[config.mk]
export PLATFORM = ihp-sg13g2
export DESIGN_NAME = dmem_arbiter_flat
export DESIGN_NICKNAME = d
export VERILOG_FILES = /design/src/rtl/dmem_arbiter_if.sv /design/src/rtl/dmem_arbiter.sv /design/src/flat_wrapper.sv
export SDC_FILE = /design/constraint.sdc
export NUM_CORES = 1
export LEC_CHECK = 0
export ABC_CLOCK_PERIOD_IN_PS = 1800
export BUFFER_PORTS_ARGS = -buffer_cell sg13g2_buf_2
export CORE_UTILIZATION = 36
export CTS_CLUSTER_SIZE = 8
export DETAILED_ROUTE_END_ITERATION = 16
export GPL_TIMING_DRIVEN = 0
export PLACE_DENSITY = 0.95
export SETUP_SLACK_MARGIN = 0.4
export SYNTH_ARGS = -nofsm -noshare
export SYNTH_HDL_FRONTEND = slang
export SYNTH_SLANG_ARGS = --single-unit
[constraint.sdc]
create_clock -name clk -period 1.8 [get_ports clk]
set_input_delay 0.09 -clock clk [delete_from_list [all_inputs] [get_ports clk]]
set_output_delay 0.09 -clock clk [all_outputs]
set_load 0.03 [all_outputs]
[src/rtl/dmem_arbiter_if.sv]
// Bus bundle between the two data-memory requesters (core, DMA) and the BRAM.
// The arbiter takes the slave view; the requester/memory side takes the master view.
interface dmem_arbiter_if #(
  parameter int ADDR_W = 14
);
  logic              c_req;
  logic [3:0]        c_wea;
  logic [31:0]       c_addr;
  logic [31:0]       c_wdata;
  logic              c_gnt;
  logic              c_rvalid;
  logic              core_stall;
  logic              d_req;
  logic              d_lock;
  logic [3:0]        d_wea;
  logic [31:0]       d_addr;
  logic [31:0]       d_wdata;
  logic              d_gnt;
  logic              d_rvalid;
  logic              mem_en;
  logic [3:0]        mem_wea;
  logic [ADDR_W-1:0] mem_addr;
  logic [31:0]       mem_wdata;
  logic [31:0]       mem_rdata;
  logic [31:0]       rdata;

  modport slave (
    input  c_req, c_wea, c_addr, c_wdata,
    input  d_req, d_lock, d_wea, d_addr, d_wdata,
    input  mem_rdata,
    output c_gnt, c_rvalid, core_stall,
    output d_gnt, d_rvalid,
    output mem_en, mem_wea, mem_addr, mem_wdata, rdata
  );

  modport master (
    output c_req, c_wea, c_addr, c_wdata,
    output d_req, d_lock, d_wea, d_addr, d_wdata,
    output mem_rdata,
    input  c_gnt, c_rvalid, core_stall,
    input  d_gnt, d_rvalid,
    input  mem_en, mem_wea, mem_addr, mem_wdata, rdata
  );
endinterface

[src/rtl/dmem_arbiter.sv]
// Single-port data BRAM arbiter: core has priority, DMA is protected by a
// starvation counter and may hold a bounded locked burst.
module dmem_arbiter #(
  parameter int ADDR_W    = 14,
  parameter int MAX_WAIT  = 8,
  parameter int BURST_MAX = 16
) (
  input  logic         clk,
  input  logic         reset,
  dmem_arbiter_if.slave bus
);

  typedef enum logic [0:0] {
    FREE  = 1'b0,
    DLOCK = 1'b1
  } st_t;

  localparam logic [7:0] MAX_WAIT_C  = 8'(MAX_WAIT);
  localparam logic [7:0] BURST_MAX_C = 8'(BURST_MAX);

  st_t        st;
  logic [7:0] wait_cnt;
  logic [7:0] burst_cnt;
  logic       rv_c;
  logic       rv_d;
  logic       starve;
  logic       lock_ok;
  logic       d_sel;
  logic       c_sel;

  assign starve  = (wait_cnt >= MAX_WAIT_C);
  assign lock_ok = (st == DLOCK) && bus.d_lock && (burst_cnt < BURST_MAX_C);
  assign d_sel   = bus.d_req && (!bus.c_req || starve || lock_ok);
  assign c_sel   = bus.c_req && !d_sel;

  assign bus.d_gnt      = d_sel;
  assign bus.c_gnt      = c_sel;
  assign bus.core_stall = bus.c_req && !c_sel;
  assign bus.mem_en     = c_sel | d_sel;
  assign bus.c_rvalid   = rv_c;
  assign bus.d_rvalid   = rv_d;
  assign bus.rdata      = bus.mem_rdata;

  // BRAM command mux; idle bus is driven to all zeros
  always_comb begin
    bus.mem_wea   = 4'b0000;
    bus.mem_addr  = {ADDR_W{1'b0}};
    bus.mem_wdata = 32'h0000_0000;
    if (d_sel) begin
      bus.mem_wea   = bus.d_wea;
      bus.mem_addr  = bus.d_addr[ADDR_W+1:2];
      bus.mem_wdata = bus.d_wdata;
    end else if (c_sel) begin
      bus.mem_wea   = bus.c_wea;
      bus.mem_addr  = bus.c_addr[ADDR_W+1:2];
      bus.mem_wdata = bus.c_wdata;
    end else begin
      bus.mem_wea   = 4'b0000;
      bus.mem_addr  = {ADDR_W{1'b0}};
      bus.mem_wdata = 32'h0000_0000;
    end
  end

  // DMA starvation counter: counts consecutive denied cycles of a pending request
  always_ff @(posedge clk or negedge reset) begin
    if (!reset) begin
      wait_cnt <= 8'd0;
    end else if (d_sel || !bus.d_req) begin
      wait_cnt <= 8'd0;
    end else if (wait_cnt != 8'hFF) begin
      wait_cnt <= wait_cnt + 8'd1;
    end else begin
      wait_cnt <= wait_cnt;
    end
  end

  // Burst-lock FSM; once the beat budget is spent a core request forces release
  always_ff @(posedge clk or negedge reset) begin
    if (!reset) begin
      st        <= FREE;
      burst_cnt <= 8'd0;
    end else begin
      case (st)
        FREE: begin
          if (d_sel && bus.d_lock) begin
            st        <= DLOCK;
            burst_cnt <= 8'd1;
          end else begin
            st        <= FREE;
            burst_cnt <= 8'd0;
          end
        end
        DLOCK: begin
          if (!bus.d_lock || !bus.d_req || ((burst_cnt >= BURST_MAX_C) && bus.c_req)) begin
            st        <= FREE;
            burst_cnt <= 8'd0;
          end else if (d_sel && (burst_cnt != 8'hFF)) begin
            st        <= DLOCK;
            burst_cnt <= burst_cnt + 8'd1;
          end else begin
            st        <= DLOCK;
            burst_cnt <= burst_cnt;
          end
        end
        default: begin
          st        <= FREE;
          burst_cnt <= 8'd0;
        end
      endcase
    end
  end

  // Read-return flags: BRAM data lands one cycle after a granted read
  always_ff @(posedge clk or negedge reset) begin
    if (!reset) begin
      rv_c <= 1'b0;
      rv_d <= 1'b0;
    end else begin
      rv_c <= c_sel && (bus.c_wea == 4'b0000);
      rv_d <= d_sel && (bus.d_wea == 4'b0000);
    end
  end

endmodule

[src/flat_wrapper.sv]
// flat-port wrapper written by rule: the top's interface ports become plain ports
module dmem_arbiter_flat 
#(
  parameter int ADDR_W    = 14,
  parameter int MAX_WAIT  = 8,
  parameter int BURST_MAX = 16
)
  (clk, reset, bus_c_req, bus_c_wea, bus_c_addr, bus_c_wdata, bus_d_req, bus_d_lock, bus_d_wea, bus_d_addr, bus_d_wdata, bus_mem_rdata, bus_c_gnt, bus_c_rvalid, bus_core_stall, bus_d_gnt, bus_d_rvalid, bus_mem_en, bus_mem_wea, bus_mem_addr, bus_mem_wdata, bus_rdata);
  dmem_arbiter_if #(.ADDR_W(ADDR_W)) bus_i ();
  input  logic clk;
  input  logic reset;
  input wire logic [$bits(bus_i.c_req)-1:0] bus_c_req;
  input wire logic [$bits(bus_i.c_wea)-1:0] bus_c_wea;
  input wire logic [$bits(bus_i.c_addr)-1:0] bus_c_addr;
  input wire logic [$bits(bus_i.c_wdata)-1:0] bus_c_wdata;
  input wire logic [$bits(bus_i.d_req)-1:0] bus_d_req;
  input wire logic [$bits(bus_i.d_lock)-1:0] bus_d_lock;
  input wire logic [$bits(bus_i.d_wea)-1:0] bus_d_wea;
  input wire logic [$bits(bus_i.d_addr)-1:0] bus_d_addr;
  input wire logic [$bits(bus_i.d_wdata)-1:0] bus_d_wdata;
  input wire logic [$bits(bus_i.mem_rdata)-1:0] bus_mem_rdata;
  output wire logic [$bits(bus_i.c_gnt)-1:0] bus_c_gnt;
  output wire logic [$bits(bus_i.c_rvalid)-1:0] bus_c_rvalid;
  output wire logic [$bits(bus_i.core_stall)-1:0] bus_core_stall;
  output wire logic [$bits(bus_i.d_gnt)-1:0] bus_d_gnt;
  output wire logic [$bits(bus_i.d_rvalid)-1:0] bus_d_rvalid;
  output wire logic [$bits(bus_i.mem_en)-1:0] bus_mem_en;
  output wire logic [$bits(bus_i.mem_wea)-1:0] bus_mem_wea;
  output wire logic [$bits(bus_i.mem_addr)-1:0] bus_mem_addr;
  output wire logic [$bits(bus_i.mem_wdata)-1:0] bus_mem_wdata;
  output wire logic [$bits(bus_i.rdata)-1:0] bus_rdata;
  assign bus_i.c_req = bus_c_req;
  assign bus_i.c_wea = bus_c_wea;
  assign bus_i.c_addr = bus_c_addr;
  assign bus_i.c_wdata = bus_c_wdata;
  assign bus_i.d_req = bus_d_req;
  assign bus_i.d_lock = bus_d_lock;
  assign bus_i.d_wea = bus_d_wea;
  assign bus_i.d_addr = bus_d_addr;
  assign bus_i.d_wdata = bus_d_wdata;
  assign bus_i.mem_rdata = bus_mem_rdata;
  assign bus_c_gnt = bus_i.c_gnt;
  assign bus_c_rvalid = bus_i.c_rvalid;
  assign bus_core_stall = bus_i.core_stall;
  assign bus_d_gnt = bus_i.d_gnt;
  assign bus_d_rvalid = bus_i.d_rvalid;
  assign bus_mem_en = bus_i.mem_en;
  assign bus_mem_wea = bus_i.mem_wea;
  assign bus_mem_addr = bus_i.mem_addr;
  assign bus_mem_wdata = bus_i.mem_wdata;
  assign bus_rdata = bus_i.rdata;
  dmem_arbiter #(.ADDR_W(ADDR_W), .MAX_WAIT(MAX_WAIT), .BURST_MAX(BURST_MAX)) u_core (.clk(clk), .reset(reset), .bus(bus_i));
endmodule
==> results.cfg, run 1 <==
[outcome]
status = complete, no violations

[sta]
period_share = 0.788
hold_viol = 0
period_minus_slack_ns = 1.42
max-slew-margin-rel = 0.895
rsz0062_at_grt = true
worst_pin_slew_ns = 0.263
drv_fanout = 0
drv_slew = 0
finalSetupTns_ns = 0
max_freq_mhz = 705
worst_slack_ns = 0.381
setup_viol = 0
skew_ns = 0.00769

[global_routing]
grt_pass1_wl_um = 17400
grt_overflow_total = 0
grt_pass1_vias = 2283
grt_max_degree = 9
antenna_found_initial = 0
grtUsageTotal = 0.103

[detailed_routing]
vias_per_cell = 5.18
drt_first_pass_iters = 4
postRouteAntennaNets = 0
drt-wirelength-per-cell_um = 28.9
wirelength_um = 12800
drc = 0
dr.first_iter.drc_count = 263
detailroute.via_count = 2294

[layout]
area_growth_pct = 90.8
final_util = 0.712
fin_nets = 617
antenna-diode-count = 0
drive_gt1_frac = 0.519

[critical_path]
start_kind = flip-flop
critPathRequiredTime_ns = 1.71
end_kind = output port
crit_fanout = 8
crit_type = flip-flop to output port
arrival_ns = 1.33

[placement]
hpwl_um = 10500
pre_cts_ws_ns = 0.474
io_buffers = 192
place_congestion = 0.681

[logic_synthesis]
synthCells = 217
yosysSeqAreaShare = 0.254
synthFlopType = dfrbpq_1
syn-num-nets = 390
avgSynthCellArea_um2 = 13.3
yosys_register_bits = 15
synth.distinct_cells = 25
yosys_warnings = 1
netlist_area_um2 = 2890

[clock_network]
ctsHtreeMaxLevel = 2
cts_sinks = 15
hold_buffers = 0
cts_max_path_buffers = 2
cts.clk_slew.worst_paths_ns = 0.04
tritoncts = built
clk_latency_ns = 0.18
root_buffer = buf_4
cts_buffers = 5

[hold_path]
hold_path_class = input pin to flip-flop

[die]
die_h_um = 125
floorplan.rows = 23
die_area_um2 = 15500
core_area_um2 = 7760
ios = 261
die_w_um = 125
initial_core_util = 0.373
taps = 0

[run]
cap_violations = 0

[power]
vdd_ir_drop_max_mv = 4.53
p_int_mw = 0.874
p_seq_frac = 0.375
switching_share = 0.293
clockPowerShare = 0.152
power.net_switching_mw = 0.363
comb_power_share = 0.473
power_mw = 1.24
p_leak_nw = 203
p_per_area_nw_per_um2 = 224
[flip-flops by register name, indices dropped and copies added, names as in the netlist]
signal,cells
u_core.burst_cnt,8
u_core.st,1
u_core.bus.d_rvalid,1
u_core.bus.c_rvalid,1
u_core.wait_cnt,4
[placed cells by master (no fill, tap or decap), types with 2 or more instances in the layout]
master / n
a21oi_1: 8
mux2_1: 2
nand3_1: 2
dfrbpq_1: 11
buf_2: 146
a21o_1: 50
and2_1: 53
dfrbpq_2: 4
buf_1: 48
buf_4: 47
inv_1: 9
nand2b_1: 2
nor2_1: 5
o21ai_1: 2
a22oi_1: 2
buf_16: 4
buf_8: 25
nor4_1: 2
xnor2_1: 4
nand2_1: 5
nand4_1: 4
[area by class of cell]
cell class	instances	area (um2)
clock inverters	1	5.44
multi-input cells	149	1610
flip-flops and latches	15	742
fillers	360	2240
clock buffers	5	72.6
repair buffers	220	2540
inverters	8	43.5
plain buffers	45	513
[power by group through the flow]
stage	Combinational (mW)	Clock (mW)	Sequential, mW
after global placement	0.461	0	0.468
after floorplan	0.272	0	0.468
final	0.585	0.188	0.465
after CTS	0.532	0.187	0.464
after global routing	0.615	0.203	0.465
after detailed placement	0.478	0	0.468
[kinds of logic after synthesis]
kind of cell,share of synthesized area
xor gates and xnor gates,0.0251
DFF,0.254
AOI/OAI and AO/OA,0.263
muxes,0.0125
buffers and inverters,0.192
and+or+nand+nor,0.253
[metal layers]
layer   wire length, um  global-route usage
Metal4              449                   0
Metal2             6850               0.268
Metal3             5510               0.157
Metal5                0                   0
[path summary, 6_finish.rpt]
kind / depth (start not counted) / startpoint / end / slack [ns]
worst min register to register: 1 / u_core.wait_cnt[0] / u_core.wait_cnt[0] / 0.29
worst max register to register: 10 / u_core.burst_cnt[6] / u_core.burst_cnt[0] / 0.45
worst min-delay path: 3 / bus_c_wea[1] / u_core.bus.c_rvalid / 0.10
max in group asynchronous: 3 / reset / u_core.wait_cnt[0] / 1.20
worst max-delay path: 8 / u_core.burst_cnt[6] / bus_mem_wdata[8] / 0.38
min in group asynchronous: 2 / reset / u_core.burst_cnt[7] / 0.30
[per-stage QoR]
stage	instance area, um2	std cells	hold WS (ns)
after floorplan	2890	217	0.187
after global placement	4640	409	0.271
after detailed placement	4730	422	0.278
after CTS	5200	438	0.0970
after global routing	5520	443	0.0935
final	5520	443	0.102
[critical path: stages (launching register included)]
cell      delay [ns]
dfrbpq_2        0.19
nor4_2          0.21
a221oi_1        0.14
buf_4           0.14
buf_8           0.09
buf_16          0.07
and2_1          0.08
a21o_1          0.12
buf_4           0.10
[what timing repair did]
action | in CTS | in global routing
endpoints found under the setup margin | 43 | 49
resized for setup | 62 | 34
pin swaps | 5 | 10
setup buffers | 10 | 5
[Yosys cell counts (2+ instances only)]
cell type	number	area, um2
dfrbpq_1	15	735
inv_1	8	43.5
nand2_1	6	43.5
xnor2_1	4	58.1
buf_8	11	259
nor4_1	2	21.8
a21oi_1	8	72.6
a22oi_1	2	21.7
mux2_1	2	36.3
nand2b_1	2	18.1
a21o_1	50	635
and2_1	53	481
buf_1	33	240
nor2_1	5	36.3
nand3_1	2	18.1
nand4_1	4	43.5
o21ai_1	2	18.1
(Power assumes the default switching activity.)
==> inputs of run 2 (changes only) <==
--- a/config.mk
+++ b/config.mk
@@ -5,13 +5,13 @@
 export SDC_FILE = /design/constraint.sdc
 export NUM_CORES = 1
 export LEC_CHECK = 0
-export ABC_CLOCK_PERIOD_IN_PS = 1800
+export ABC_CLOCK_PERIOD_IN_PS = 1450
 export BUFFER_PORTS_ARGS = -buffer_cell sg13g2_buf_2
-export CORE_UTILIZATION = 36
+export CORE_UTILIZATION = 33
 export CTS_CLUSTER_SIZE = 8
 export DETAILED_ROUTE_END_ITERATION = 16
 export GPL_TIMING_DRIVEN = 0
-export PLACE_DENSITY = 0.95
+export PLACE_DENSITY = 0.92
 export SETUP_SLACK_MARGIN = 0.4
 export SYNTH_ARGS = -nofsm -noshare
 export SYNTH_HDL_FRONTEND = slang
==> constraint.sdc (replaced) <==
create_clock -name clk -period 1.45 [get_ports clk]
set_input_delay 0.0725 -clock clk [delete_from_list [all_inputs] [get_ports clk]]
set_output_delay 0.0725 -clock clk [all_outputs]
set_load 0.03 [all_outputs]
==> run 2 against run 1 <==
  * Count of clock-buffer cells in the layout stayed put
  * Flip-flop and latch count unchanged
  * Die area grew 6.5%
  * Critical path type unchanged
==> results.cfg, run 2 (same netlist as run 1, synthesis figures left out) <==
[outcome]
status = complete, no violations

[detailed_routing]
postRouteAntennaNets = 0
drc = 0
detailroute.via_count = 2367
drt_first_pass_iters = 4
wirelength_um = 13700
drt-wirelength-per-cell_um = 30.7
dr.first_iter.drc_count = 216
vias_per_cell = 5.30

[sta]
hold_viol = 0
rsz0062_at_grt = true
worst_pin_slew_ns = 0.245
max-slew-margin-rel = 0.902
worst_slack_ns = 0.0595
finalSetupTns_ns = 0
drv_fanout = 0
max_freq_mhz = 719
drv_slew = 0
period_share = 0.959
setup_viol = 0
period_minus_slack_ns = 1.39
skew_ns = 0.00331
hold_slack_ns = 0.0862

[die]
initial_core_util = 0.343
die_area_um2 = 16500
taps = 0
ios = 261
die_w_um = 129
floorplan.rows = 24
core_area_um2 = 8450
die_h_um = 129

[clock_network]
root_buffer = buf_4
cts_max_path_buffers = 2
cts_sinks = 15
tritoncts = built
clk_latency_ns = 0.18
cts.clk_slew.worst_paths_ns = 0.04
ctsHtreeMaxLevel = 2
hold_buffers = 0
cts_buffers = 5

[layout]
largest-register = u_core.burst_cnt
fill_cells = 341
drive_gt1_frac = 0.550
final_common_cell = buf_2
final_util = 0.721
area_growth_pct = 110
fin_nets = 621
mostFrequentLayoutCells = 145 x buf_2, 67 x buf_8, 53 x and2_1
antenna-diode-count = 0
reg_top3 = u_core.burst_cnt: 8 flops, u_core.wait_cnt: 4 flops
largest_reg_flops = 8

[placement]
place_congestion = 0.590
io_buffers = 192
hpwl_um = 10200
pre_cts_ws_ns = 0.119

[global_routing]
grt_overflow_total = 0
grt_max_degree = 9
antenna_found_initial = 0
grtUsageTotal = 0.0964
grt_pass1_vias = 2258
grt_pass1_wl_um = 17400

[run]
cap_violations = 0

[power]
vdd_ir_drop_max_mv = 3.94
p_per_area_nw_per_um2 = 273
p_leak_nw = 238

[critical_path]
start_kind = flip-flop
crit_fanout = 8
arrival_ns = 1.32
crit_type = flip-flop to output port
end_kind = output port
critPathRequiredTime_ns = 1.38

[hold_path]
hold_path_class = input pin to flip-flop
[run 2: per-layer routing]
metal   wire length [um]  share of wire  global-route usage  vias up
Metal1                 -              -                   -     1168
Metal3              5330           0.39               0.132      103
Metal4               721          0.053             0.00750        2
Metal5                 5        0.00036                   0        -
Metal2              7660           0.56               0.263     1094
[run 2: power by group]
group / switching, mW / internal, mW / total (mW)
Combinational: 0.368 / 0.484 / 0.853
Clock: 0.104 / 0.128 / 0.233
Sequential: 0.00471 / 0.572 / 0.577
[run 2: final timing paths]
| check | from | end | slack (ns) | cells after the start |
|---|---|---|---|---|
| min in group asynchronous | reset | u_core.burst_cnt[7] | 0.32 | 2 |
| max reg2reg | u_core.burst_cnt[4] | u_core.burst_cnt[0] | 0.28 | 9 |
| min | bus_d_wea[2] | u_core.bus.d_rvalid | 0.09 | 3 |
| max | u_core.burst_cnt[4] | bus_mem_wdata[14] | 0.06 | 9 |
| max in group asynchronous | reset | u_core.burst_cnt[2] | 0.84 | 3 |
| min reg2reg | u_core.wait_cnt[0] | u_core.wait_cnt[0] | 0.28 | 1 |
[run 2: what timing repair did]
action / CTS / global route
pin swaps: 11 / 53
setup buffers: 11 / 8
endpoints found under the setup margin: 59 / 67
gates cloned: 0 / 0
resized for setup: 91 / 73
[run 2: critical path, stage by stage (launching register included)]
cell and delay [ns]:
dfrbpq_2 0.19, nor4_2 0.18, buf_1 0.14, nand2_2 0.08, nand2_2 0.06, buf_8 0.10, buf_8 0.08, buf_8 0.07
a21o_1 0.13, buf_8 0.10
[run 2: cell type report]
class	instances	area [um2]	share of cell area
clock inverters	1	5.44	0.000894
repair buffers	224	3040	0.499
flip-flops and latches	15	744	0.122
clock buffers	5	72.6	0.0119
multi-input cells	149	1650	0.271
plain buffers	45	537	0.0882
inverters	8	43.5	0.00715
[run 2: per-stage QoR]
stage	area (um2)	power [mW]	cells
floorplan	2890	0.919	217
global placement	4640	1.16	409
detailed placement	4730	1.18	422
CTS	5450	1.51	439
global route	6090	1.72	447
finish	6090	1.66	447
==> inputs of run 3 (changes only) <==
--- a/config.mk
+++ b/config.mk
@@ -5,13 +5,14 @@
 export SDC_FILE = /design/constraint.sdc
 export NUM_CORES = 1
 export LEC_CHECK = 0
+export ABC_AREA = 1
 export ABC_CLOCK_PERIOD_IN_PS = 1450
 export BUFFER_PORTS_ARGS = -buffer_cell sg13g2_buf_2
 export CORE_UTILIZATION = 33
 export CTS_CLUSTER_SIZE = 8
 export DETAILED_ROUTE_END_ITERATION = 16
 export GPL_TIMING_DRIVEN = 0
-export PLACE_DENSITY = 0.92
+export PLACE_DENSITY = 0.93
 export SETUP_SLACK_MARGIN = 0.4
 export SYNTH_ARGS = -nofsm -noshare
 export SYNTH_HDL_FRONTEND = slang
==> run 3 against run 2 <==
  * Fmax down 13%
  * Worst setup slack lost 0.21 ns
  * Power is 11% lower
  * Via count up 8.5%
  * Global-route usage up 0.66 points
  * Final cell count grew 17%
  * Clock skew is 0.0030 ns higher
  * The flow now finishes with violations (setup timing)
  * Largest power group unchanged
  * Critical endpoint is now u_core.wait_cnt[0]
  * Flip-flop and latch count did not move
  * Combinational power shrank 22%
  * Die area decreased by 1.8%
==> results.cfg, run 3 <==
[detailed_routing]
drt_first_pass_iters = 4
drc = 0
metal2_length_um = 7230
drt-wirelength-per-cell_um = 24.7
detailroute.via_count = 2569
dr.first_iter.drc_count = 157
routed-wl-metal3_um = 5140
metal4_length_um = 596
vias_per_cell = 4.90
wirelength_um = 13000
postRouteAntennaNets = 0

[power]
clockPowerShare = 0.158
power.net_switching_mw = 0.465
comb_power_share = 0.450
p_int_mw = 1.01
vdd_ir_drop_max_mv = 3.22
p_per_area_nw_per_um2 = 271
switching_share = 0.316
p_leak_nw = 239
p_seq_frac = 0.393

[critical_path]
start_kind = flip-flop
crit_fanout = 4
arrival_ns = 1.67
r2r_slack_ns = -0.15
r2r-end = u_core.wait_cnt[0]
r2r_cells = 19
r2r_start = u_core.st
end_kind = flip-flop
crit_type = flip-flop to flip-flop
critPathRequiredTime_ns = 1.52

[sta]
worst_slack_ns = -0.149
max-slew-margin-rel = 0.904
hold_viol = 0
period_share = 1.10
skew_ns = 0.00636
drv_slew = 0
max_freq_mhz = 625
rsz0062_at_grt = true
setup_viol = 4
hold_slack_ns = 0.0243
worst_pin_slew_ns = 0.242
period_minus_slack_ns = 1.60
drv_fanout = 0

[clock_network]
cts_sinks = 15
clk_latency_ns = 0.19
cts_buffers = 5
tritoncts = built
ctsHtreeMaxLevel = 2
cts.clk_slew.worst_paths_ns = 0.04
root_buffer = buf_4
cts_max_path_buffers = 2
hold_buffers = 0

[hold_path]
hold_start = bus_d_wea[3]
hold_path_class = input pin to flip-flop
min_to = u_core.bus.d_rvalid
hold_depth = 2

[die]
die_area_um2 = 16200
ios = 261
die_w_um = 127
floorplan.rows = 24
die_h_um = 127
core_area_um2 = 8360
taps = 0
initial_core_util = 0.337

[placement]
pre_cts_ws_ns = 0.0400
hpwl_um = 10700
io_buffers = 192
place_congestion = 0.634
placed_cell_area_um2 = 4650

[layout]
fin_nets = 698
mostFrequentLayoutCells = 196 x buf_2, 67 x nand2_1, 60 x buf_1
stdcell_area_um2 = 5430
largest-register = u_core.burst_cnt
reg_top3 = u_core.burst_cnt: 8 flops, u_core.wait_cnt: 4 flops
antenna-diode-count = 0
largest_reg_flops = 8
drive_gt1_frac = 0.475
area_growth_pct = 92.5
final_common_cell = buf_2

[run]
cap_violations = 0

[logic_synthesis]
yosys_warnings = 1
yosysSeqAreaShare = 0.260
synth_top_area_frac = 0.260
synth_common_cells = 70 x nand2_1, 60 x inv_1, 50 x o21ai_1
synthSimpleGateAreaFrac = 0.291
synth-compound-area-share = 0.175
syn-num-nets = 452
synthFlopType = dfrbpq_1
yosys_register_bits = 15
synth_xor_area_frac = 0.00514
synth_mux_area_frac = 0
synthCells = 279
avgSynthCellArea_um2 = 10.1
yosysMostFrequentCell = nand2_1
synth.area.top_cells = dfrbpq_1 26%, nand2_1 18%, o21ai_1 16%
yosysTopAreaCell = dfrbpq_1
synth.distinct_cells = 22
netlist_area_um2 = 2820
synth_comb_area_leader = simple AND/OR/NAND/NOR gates

[global_routing]
grt_max_degree = 9
grt_pass1_wl_um = 17900
antenna_found_initial = 0
grt_overflow_total = 0
grtUsageTotal = 0.103
grt_pass1_vias = 2495

[outcome]
status = complete, but fails checks
failed_checks = setup timing
[run 3: changes by cell type after synthesis, sizes merged, moves of 2 or more]
cell	change
a21o	-49
a21oi	-5
a22oi	-2
and2	-53
inv	+53
mux2	-2
nand2	+66
nand3	+6
nand3b	+2
nand4	-3
nor2	+6
nor3	+2
o21ai	+48
xnor2	-4
[run 3: critical path: stages (launching register included)]
cell,delay [ns]
dfrbpq_2,0.20
nand2_2,0.05
inv_2,0.03
nand3_1,0.11
buf_1,0.11
buf_2,0.08
buf_2,0.07
buf_1,0.07
buf_1,0.07
buf_1,0.07
buf_1,0.06
buf_1,0.06
buf_1,0.07
buf_1,0.07
buf_1,0.06
buf_1,0.06
nand3_1,0.04
buf_4,0.10
buf_1,0.07
nor2_1,0.03
[run 3: cell type report]
type                    count  area [um2]
multi-input cells         159        1390
repair buffers            239        2340
plain buffers              44         544
clock buffers               5        72.6
flip-flops and latches     15         742
inverters                  61         341
fillers                   429        2930
clock inverters             1        5.44
[run 3: metrics by stage]
| step | power (mW) | util | cells | TNS [ns] |
|---|---|---|---|---|
| 2_1_floorplan | 0.884 | - | 279 | 0 |
| 4_1_cts | 1.44 | 0.626 | 517 | 0 |
| 3_3_place_gp | 1.12 | 0.546 | 471 | 0 |
| 5_1_grt | 1.53 | 0.650 | 524 | -1.07 |
| 6_report | 1.47 | 0.650 | 524 | -0.469 |
| 3_5_place_dp | 1.15 | 0.556 | 483 | 0 |
[run 3: layer usage]
| layer | part of all wire | track usage | vias to the layer above |
|---|---|---|---|
| Metal5 | 0 | 0 | - |
| Metal4 | 0.046 | 0.0103 | 0 |
| Metal3 | 0.40 | 0.145 | 94 |
| Metal2 | 0.56 | 0.274 | 1160 |
| Metal1 | - | - | 1315 |
[run 3: kinds of logic after synthesis]
family | after synthesis
AO/OA/AOI/OAI | 54
XOR/XNOR | 1
buffers and inverters | 105
flip-flops | 15
AND/OR/NAND/NOR | 104
[run 3: worst max path at each step]
stage | from | to | slack (ns)
2_1_floorplan | u_core.burst_cnt[4] | bus_mem_wea[1] | 0.41
3_3_place_gp | u_core.burst_cnt[4] | bus_mem_addr[4] | 0.29
3_5_place_dp | u_core.burst_cnt[4] | bus_mem_wea[0] | 0.04
4_1_cts | u_core.st | u_core.wait_cnt[0] | 0.05
5_1_grt | u_core.st | u_core.wait_cnt[0] | -0.23
6_report | u_core.st | u_core.wait_cnt[0] | -0.15
[run 3: power groups by stage]
stage	logic, mW	clock network, mW	registers, mW
2_1_floorplan	0.301	0	0.582
3_3_place_gp	0.541	0	0.582
3_5_place_dp	0.564	0	0.583
4_1_cts	0.632	0.235	0.577
5_1_grt	0.701	0.254	0.578
6_report	0.662	0.232	0.578
[run 3: what timing repair did]
| action | in CTS | in global routing |
|---|---|---|
| setup buffers | 28 | 7 |
| gates resized for setup | 48 | 16 |
| endpoints found under the setup margin | 61 | 67 |
| pin swaps | 6 | 3 |
